[config.mk]
export PLATFORM = ihp-sg13g2
export DESIGN_NAME = tick_event_counter
export DESIGN_NICKNAME = d
export VERILOG_FILES = /design/src/rtl/tick_event_counter_pkg.sv /design/src/rtl/tick_event_counter_bcd_digit.sv /design/src/rtl/tick_event_counter.sv
export SDC_FILE = /design/constraint.sdc
export NUM_CORES = 1
export LEC_CHECK = 0
export BUFFER_PORTS_ARGS = -buffer_cell sg13g2_buf_2
export CAP_MARGIN = 25
export CORE_AREA = 18 18 81 84
export CTS_BUF_LIST = sg13g2_buf_4 sg13g2_buf_8
export DETAILED_ROUTE_END_ITERATION = 6
export DIE_AREA = 0 0 99 102
export SETUP_SLACK_MARGIN = 0.02
export SLEW_MARGIN = 20
export SYNTH_ARGS = -nofsm -noshare
export SYNTH_HDL_FRONTEND = slang
export SYNTH_SLANG_ARGS = --single-unit
[constraint.sdc]
create_clock -name clk_i -period 1.49 [get_ports clk_i]
set_input_delay 0.298 -clock clk_i [delete_from_list [all_inputs] [get_ports clk_i]]
set_output_delay 0.298 -clock clk_i [all_outputs]
set_load 0.005 [all_outputs]
[src/rtl/tick_event_counter_pkg.sv]
// Shared state encoding and BCD helper for the tick event counter.
package tick_counter_pkg;

    typedef enum logic [1:0] {
        IDLE  = 2'd0,
        RUN   = 2'd1,
        PAUSE = 2'd2
    } state_e;

    localparam int BCD_MAX_DIGITS = 8;

    // Packs a non-negative integer into up to eight BCD digits, digit 0 in [3:0].
    function automatic logic [4*BCD_MAX_DIGITS-1:0] to_bcd(input int value);
        logic [4*BCD_MAX_DIGITS-1:0] packed_bcd;
        int                          rest;
        packed_bcd = '0;
        rest       = value;
        for (int i = 0; i < BCD_MAX_DIGITS; i++) begin
            packed_bcd[4*i +: 4] = 4'(rest % 10);
            rest                 = rest / 10;
        end
        return packed_bcd;
    endfunction

endpackage

[src/rtl/tick_event_counter_bcd_digit.sv]
// One decade of the BCD counter: mod-10 register with carry out on 9 -> 0.
module bcd_digit (
    input  logic       clk_i,
    input  logic       rst_ni,
    input  logic       inc_i,
    input  logic       clr_i,
    output logic [3:0] q_o,
    output logic       carry_o
);

    logic [3:0] q_q;
    logic [3:0] q_d;

    always_comb begin
        q_d = q_q;
        if (clr_i) begin
            q_d = 4'd0;
        end else if (inc_i) begin
            q_d = (q_q == 4'd9) ? 4'd0 : q_q + 4'd1;
        end
    end

    always_ff @(posedge clk_i or negedge rst_ni) begin
        if (!rst_ni) begin
            q_q <= 4'd0;
        end else begin
            q_q <= q_d;
        end
    end

    assign q_o     = q_q;
    assign carry_o = inc_i && (q_q == 4'd9);

endmodule

[src/rtl/tick_event_counter.sv]
// Synchronises the divided clock, turns its rising edges into ticks and counts
// them in a run/pause/clear controlled BCD counter.
//   state | meaning
//   IDLE  | stopped, count cleared or never started
//   RUN   | ticks increment the count
//   PAUSE | ticks still pulse, count held
module tick_event_counter
    import tick_counter_pkg::*;
#(
    parameter int SYNC_STAGES = 2,
    parameter int DIGITS      = 2,
    parameter int MAX_COUNT   = 59
) (
    input  logic                clk_i,
    input  logic                rst_ni,
    input  logic                div_in_i,
    input  logic                start_i,
    input  logic                stop_i,
    input  logic                clear_i,
    output logic                tick_o,
    output logic [4*DIGITS-1:0] bcd_o,
    output logic                wrap_o,
    output logic                running_o
);

    localparam logic [4*BCD_MAX_DIGITS-1:0] MAX_BCD_FULL = to_bcd(MAX_COUNT);
    localparam logic [4*DIGITS-1:0]         MAX_BCD      = MAX_BCD_FULL[4*DIGITS-1:0];

    logic [SYNC_STAGES-1:0] sync_q;
    logic                   prev_q;
    logic                   tick_q;
    logic                   synced;

    always_ff @(posedge clk_i or negedge rst_ni) begin
        if (!rst_ni) begin
            sync_q <= '0;
            prev_q <= 1'b0;
            tick_q <= 1'b0;
        end else begin
            sync_q <= {sync_q[SYNC_STAGES-2:0], div_in_i};
            prev_q <= synced;
            tick_q <= synced & ~prev_q;
        end
    end

    assign synced = sync_q[SYNC_STAGES-1];

    state_e state_q;
    state_e state_d;
    logic   running_q;

    always_comb begin
        state_d = state_q;
        if (clear_i) begin
            state_d = IDLE;
        end else begin
            unique case (state_q)
                IDLE:    if (start_i) state_d = RUN;
                RUN:     if (stop_i)  state_d = PAUSE;
                PAUSE:   if (start_i) state_d = RUN;
                default: state_d = IDLE;
            endcase
        end
    end

    always_ff @(posedge clk_i or negedge rst_ni) begin
        if (!rst_ni) begin
            state_q   <= IDLE;
            running_q <= 1'b0;
        end else begin
            state_q   <= state_d;
            running_q <= (state_d == RUN);
        end
    end

    // Counting uses the current state, so a tick alongside stop still counts
    // and a tick alongside start does not.
    logic                cnt_inc;
    logic                at_max;
    logic                wrap_d;
    logic                digit_clr;
    logic [DIGITS:0]     carry_chain;
    logic [4*DIGITS-1:0] bcd_w;
    logic                wrap_q;

    assign cnt_inc        = tick_q && (state_q == RUN) && !clear_i;
    assign at_max         = (bcd_w == MAX_BCD);
    assign wrap_d         = cnt_inc && (at_max || carry_chain[DIGITS]);
    assign digit_clr      = clear_i || wrap_d;
    assign carry_chain[0] = cnt_inc;

    for (genvar g = 0; g < DIGITS; g++) begin : g_digit
        bcd_digit u_digit (
            .clk_i   (clk_i),
            .rst_ni  (rst_ni),
            .inc_i   (carry_chain[g]),
            .clr_i   (digit_clr),
            .q_o     (bcd_w[4*g +: 4]),
            .carry_o (carry_chain[g+1])
        );
    end

    always_ff @(posedge clk_i or negedge rst_ni) begin
        if (!rst_ni) begin
            wrap_q <= 1'b0;
        end else begin
            wrap_q <= wrap_d;
        end
    end

    assign tick_o    = tick_q;
    assign bcd_o     = bcd_w;
    assign wrap_o    = wrap_q;
    assign running_o = running_q;

endmodule

==> results of run 1 <==
==> routing by layer <==
metal | routed length (um) | up-vias | global-route usage (%)
Metal5 | 0 | - | 0
Metal4 | 12 | 0 | 0
Metal3 | 912 | 4 | 5.05
Metal2 | 1210 | 247 | 8.56
Metal1 | - | 288 | -
==> state kept, by name, summed over array words and instances (netlist names) <==
name                 flops
sync_q                   2
running_o                1
tick_o                   1
prev_q                   1
state_q                  1
g_digit.u_digit.q_o      8
wrap_o                   1
==> report_power, final <==
part / total (W) / switching, W / internal (W)
clock: 0.000218 / 0.0000935 / 0.000125
sequential: 0.000555 / 0.00000386 / 0.000551
combinational: 0.0000268 / 0.0000155 / 0.0000113
==> how the worst max path moves through the flow <==
stage                                    startpoint                         to  slack [ps]  cells after the start
final                                     running_o  g_digit[1].u_digit.q_o[3]         400                      4
after global routing                      running_o  g_digit[1].u_digit.q_o[3]         280                      4
after CTS                                 running_o  g_digit[1].u_digit.q_o[3]         390                      4
after detailed placement                  running_o  g_digit[1].u_digit.q_o[3]         410                      4
after global placement                    running_o  g_digit[1].u_digit.q_o[3]         440                      4
after floorplan           g_digit[0].u_digit.q_o[2]  g_digit[1].u_digit.q_o[3]         580                      4
==> layout make-up <==
cell class	instances	area, um^2
Fill cell	259	2520
Clock inverter	1	5.44
Inverter	5	27.2
Clock buffer	5	72.6
Timing Repair Buffer	18	160
Sequential cell	15	735
Multi-Input combinational cell	47	488
==> critical path: stages (launching register included) <==
cell,delay (ps)
dfrbpq_1,210
nand3b_1,280
nor4_2,210
mux2_1,210
a21oi_2,60
==> through the flow <==
step	total power [W]	util (%)	cell area [um^2]	hold WS (ps)	instances
after detailed placement	0.000588	35.2	1410	191	85
after CTS	0.000807	37.1	1490	196	91
after global routing	0.000826	37.1	1490	186	91
after global placement	0.000587	35.2	1410	188	85
final	0.000800	37.1	1490	201	91
after floorplan	0.000572	-	1270	184	69
==> placed cells by master, fill, tap and decap left out, types with 2 or more instances in the layout <==
cell / Yosys / routed
nand3_1: 2 / 2
nor4_1: 2 / 2
buf_2: 0 / 16
nor2_1: 7 / 7
dfrbpq_1: 15 / 15
inv_1: 5 / 6
nor2b_1: 5 / 5
o21ai_1: 4 / 4
a21oi_1: 6 / 6
nand2b_2: 2 / 2
nor3_1: 2 / 2
nand2_1: 3 / 3
buf_1: 1 / 2
xnor2_1: 3 / 3
nand2b_1: 2 / 2
nand3b_1: 2 / 2
buf_4: 1 / 5
==> cells by family (layout without fill, tap and decap cells) <==
| kind of cell | count (synthesis) | count (layout) | synth area share, % |
|---|---|---|---|
| buffers and inverters | 7 | 29 | 3.85 |
| multiplexers | 1 | 1 | 1.43 |
| AND/OR/NAND/NOR | 31 | 31 | 24.1 |
| AO/OA/AOI/OAI | 11 | 11 | 8.27 |
| XOR/XNOR | 4 | 4 | 4.56 |
| flip-flops | 15 | 15 | 57.8 |
==> metrics.txt, run 1 <==
status=finished, final reports clean; Req. time, crit path=1550 ps; clock latency on the worst-skew pair=180 ps; max-cap viol count=0; Hold Path Sink=sync_q[0]; HP Class=primary input to flip-flop; Max Fanout on Critical Path=7; Worst Hold Depth=1; routed via count=539; crit path kind=flip-flop to flip-flop; total grt overflow=0; PwrDens=538 mW/mm^2; tap cells=0; IO Pins=17; Root Driver=buf_4; H-tree depth=2; setup violators final=0; Syn Inst Count=69; Seq/Total Area, Yosys=57.8%; fin crit share=73.3%; worst r2r path cells=4; Routed Antenna Nets=0; CTS max path bufs=2; # hold bufs at CTS=0; final worst setup slack=398 ps; Synth Net Count=75; Placement Rows=17; initial drt markers=33; max-fanout violation count=0; initial antenna violation count=0; min cycle time layout=1090 ps; main area contributors after synthesis=dfrbpq_1, a21oi_1, nor2_1, nor2b_1, xnor2_1; Worst-path clk slew=40 ps; Area Overhead vs Synth=17.0%; Fmax=916 MHz; n_diodes=0; clk sinks=15; post-synthesis register bit count=15; RSZ-0062 raised after global routing=no; Die X=99 um; Post-CTS Setup Inserts=0; Worst-Margin Slew=287 ps; DR pass1 iterations=3; total track usage=3.32%; Die Ht=102 um; r2r setup slk=400 ps; Synth top cells by count=dfrbpq_1, nor2_1, a21oi_1; CTS resizes=0; Arrival @ worst endpoint=1150 ps; core area=0.00401 mm^2; Leakage=163 nW; Post-Syn Area per Cell=18.4 um^2; TritonCTS clock tree=done; wire length of the first global-routing pass=3480 um; Final #Nets=98; crit path capture type=flip-flop; Avg Vias per Cell=5.92; setup TNS=0 ps; Post-Syn Area=0.00127 mm^2; pre-CTS WS=414 ps; distinct cell type count after synthesis=23; share of the synthesized area in the top cell type=57.8%; Port Buffers=16; Max VDD drop=0.00398 V; Layout Skew=4.59 ps; top cell type by total area after synthesis=dfrbpq_1; worst r2r dst=g_digit[1].u_digit.q_o[3]; largest net degree at the start of global routing=9; Slew Limit Fails=0; startpoint of the worst hold path=div_in_i; final hold viol count=0; Top FF cell, synth=dfrbpq_1; number of global-route vias before repair=561; Avg WL per Cell=23.5 um; critical path startpoint category=flip-flop; YS warnings=1; Starting Density=31.7%; Num CTS Buffers=5; post-detail-place hpwl=1600 um; Final Wtd Congestion=0.469; DRC errors left=0; Worst R2R Start=running_o; Slew HR=88.5%; WL final=2140 um; count leader, synth=dfrbpq_1; full die area=0.0101 mm^2; share of layout cells above drive strength 1=28.6%
Power figures use the tool's default switching activity.
==> run 2, diff against run 1 <==
ABC_AREA = 1   (was not set)
clock period = 1.15 ns   (was 1.49 ns; I/O delays follow)
==> metrics.txt, run 2 <==
main area contributors after synthesis=dfrbpq_1, nand2_1, inv_1, nor2_1, nand2_2; IO Pins=17; Seq/Total Area, Yosys=56.8%; Num CTS Buffers=5; startpoint of the worst hold path=div_in_i; post-detail-place hpwl=1540 um; Max VDD drop=0.00273 V; max reg flops=8; Area after DPL=0.00145 mm^2; CTS resizes=0; Non-Filler Instances=102; setup TNS=0 ps; YS warnings=1; Req. time, crit path=1210 ps; Die Ht=102 um; Fmax=1120 MHz; Avg Vias per Cell=5.45; Root Driver=buf_4; Worst Hold Depth=1; Synth top cells by count=dfrbpq_1, nand2_1, inv_1; WL Metal4=54 um; DR pass1 iterations=4; distinct cell type count after synthesis=23; Worst R2R Start=g_digit[0].u_digit.q_o[0]; Port Buffers=16; initial antenna violation count=0; crit path kind=flip-flop to flip-flop; setup violators final=0; n_diodes=0; routed via count=556; Final #Nets=109; clk sinks=15; Starting Density=32.3%; Slew Limit Fails=0; max-cap viol count=0; Area Overhead vs Synth=18.0%; placed insts=96; count leader, synth=dfrbpq_1; post-synthesis register bit count=15; CP Launch Point=g_digit[0].u_digit.q_o[0]; Max Fanout on Critical Path=8; largest net degree at the start of global routing=9; Arrival @ worst endpoint=950 ps; tap cells=0; core area=0.00401 mm^2; Avg WL per Cell=19.3 um; Syn Inst Count=79; Finished Core Util=38.1%; commonest non-fill, non-tap cell in the layout=buf_2; Die X=99 um; number of global-route vias before repair=564; Synth Net Count=85; Final Wtd Congestion=0.494; Top FF cell, synth=dfrbpq_1; most frequent cells in the layout=buf_2, dfrbpq_1, nand2_1; clock latency on the worst-skew pair=180 ps; PwrDens=721 mW/mm^2; top cell type by total area after synthesis=dfrbpq_1; final instance area=0.00153 mm^2; crit path capture type=flip-flop; DRC errors left=0; pre-CTS WS=229 ps; Worst-path clk slew=40 ps; # hold bufs at CTS=0; Post-CTS Setup Inserts=0; WL final=1970 um; Leakage=161 nW; Routed Antenna Nets=0; full die area=0.0101 mm^2; Metal3 WL=935 um; Metal2 wire length=976 um; H-tree depth=2; status=finished, final reports clean; total track usage=3.13%; share of the synthesized area in the top cell type=56.8%; RSZ-0062 raised after global routing=no; Slew HR=93.6%; Worst-Margin Slew=161 ps; Layout Skew=4.49 ps; worst r2r path cells=7; share of layout cells above drive strength 1=33.3%; DR top layer=Metal4; initial drt markers=19; min cycle time layout=890 ps; total grt overflow=0; fin crit share=77.4%; critical path startpoint category=flip-flop; TritonCTS clock tree=done; max-fanout violation count=0; final hold viol count=0; HP Class=primary input to flip-flop; final worst setup slack=260 ps; Post-Syn Area per Cell=16.4 um^2; Placement Rows=17; Post-Syn Area=0.00129 mm^2; wire length of the first global-routing pass=3200 um; CTS max path bufs=2
## run 2: cell types whose count changed after synthesis, sizes merged, moves of 3 or more
cell / delta
nor4: -3
nand2: +15
a21oi: -3
inv: +8
o21ai: -3
## run 2: final cells by class
type	count	area, um^2
inverter	13	83.5
sequential	15	735
timing repair buffer	17	154
clock buffer	5	72.6
multi-input combinational	51	475
clock inverter	1	5.44
fill	263	2480
## run 2: kinds of logic (layout without fill, tap and decap cells)
logic type / after synthesis / after routing / share of synthesized area (%)
AND/OR/NAND/NOR: 43 / 43 / 30.2
buffers and inverters: 13 / 36 / 6.45
AO/OA/AOI/OAI: 6 / 6 / 4.35
XOR/XNOR: 2 / 2 / 2.24
flip-flops: 15 / 15 / 56.8
## run 2: power by group
part / switching (W) / internal (W) / total, W
clock: 0.000113 / 0.000161 / 0.000274
sequential: 0.0000161 / 0.000734 / 0.000750
combinational: 0.0000404 / 0.0000353 / 0.0000757
total: 0.000169 / 0.000931 / 0.00110
## run 2: path summary, 6_finish.rpt
path / end / slack [ps]
setup / recovery: g_digit[1].u_digit.q_o[2] / 260
max in group asynchronous: g_digit[1].u_digit.q_o[0] / 640
hold / removal: sync_q[0] / 140
min in group asynchronous: g_digit[1].u_digit.q_o[3] / 310
setup reg to reg: g_digit[1].u_digit.q_o[2] / 260
hold reg to reg: prev_q / 200
## run 2: per-layer routing
layer	GRT usage [%]	up-vias
Metal1	-	306
Metal2	6.91	242
Metal3	5.69	8
Metal4	0	0
Metal5	0	-
## run 2: critical path, cell delays in order, from the launching register on
cell and delay, ps:
dfrbpq_1 230, nand2_1 80, nor2_2 80, nand2_2 60, nand2_2 80, nand2_2 70, xor2_1 110, nor2b_2 50
## run 2: per-stage QoR
step / hold slack, ps / total power (W)
floorplan: 184 / 0.000795
global placement: 186 / 0.000831
detailed placement: 188 / 0.000834
CTS: 132 / 0.00111
global route: 123 / 0.00115
finish: 140 / 0.00110
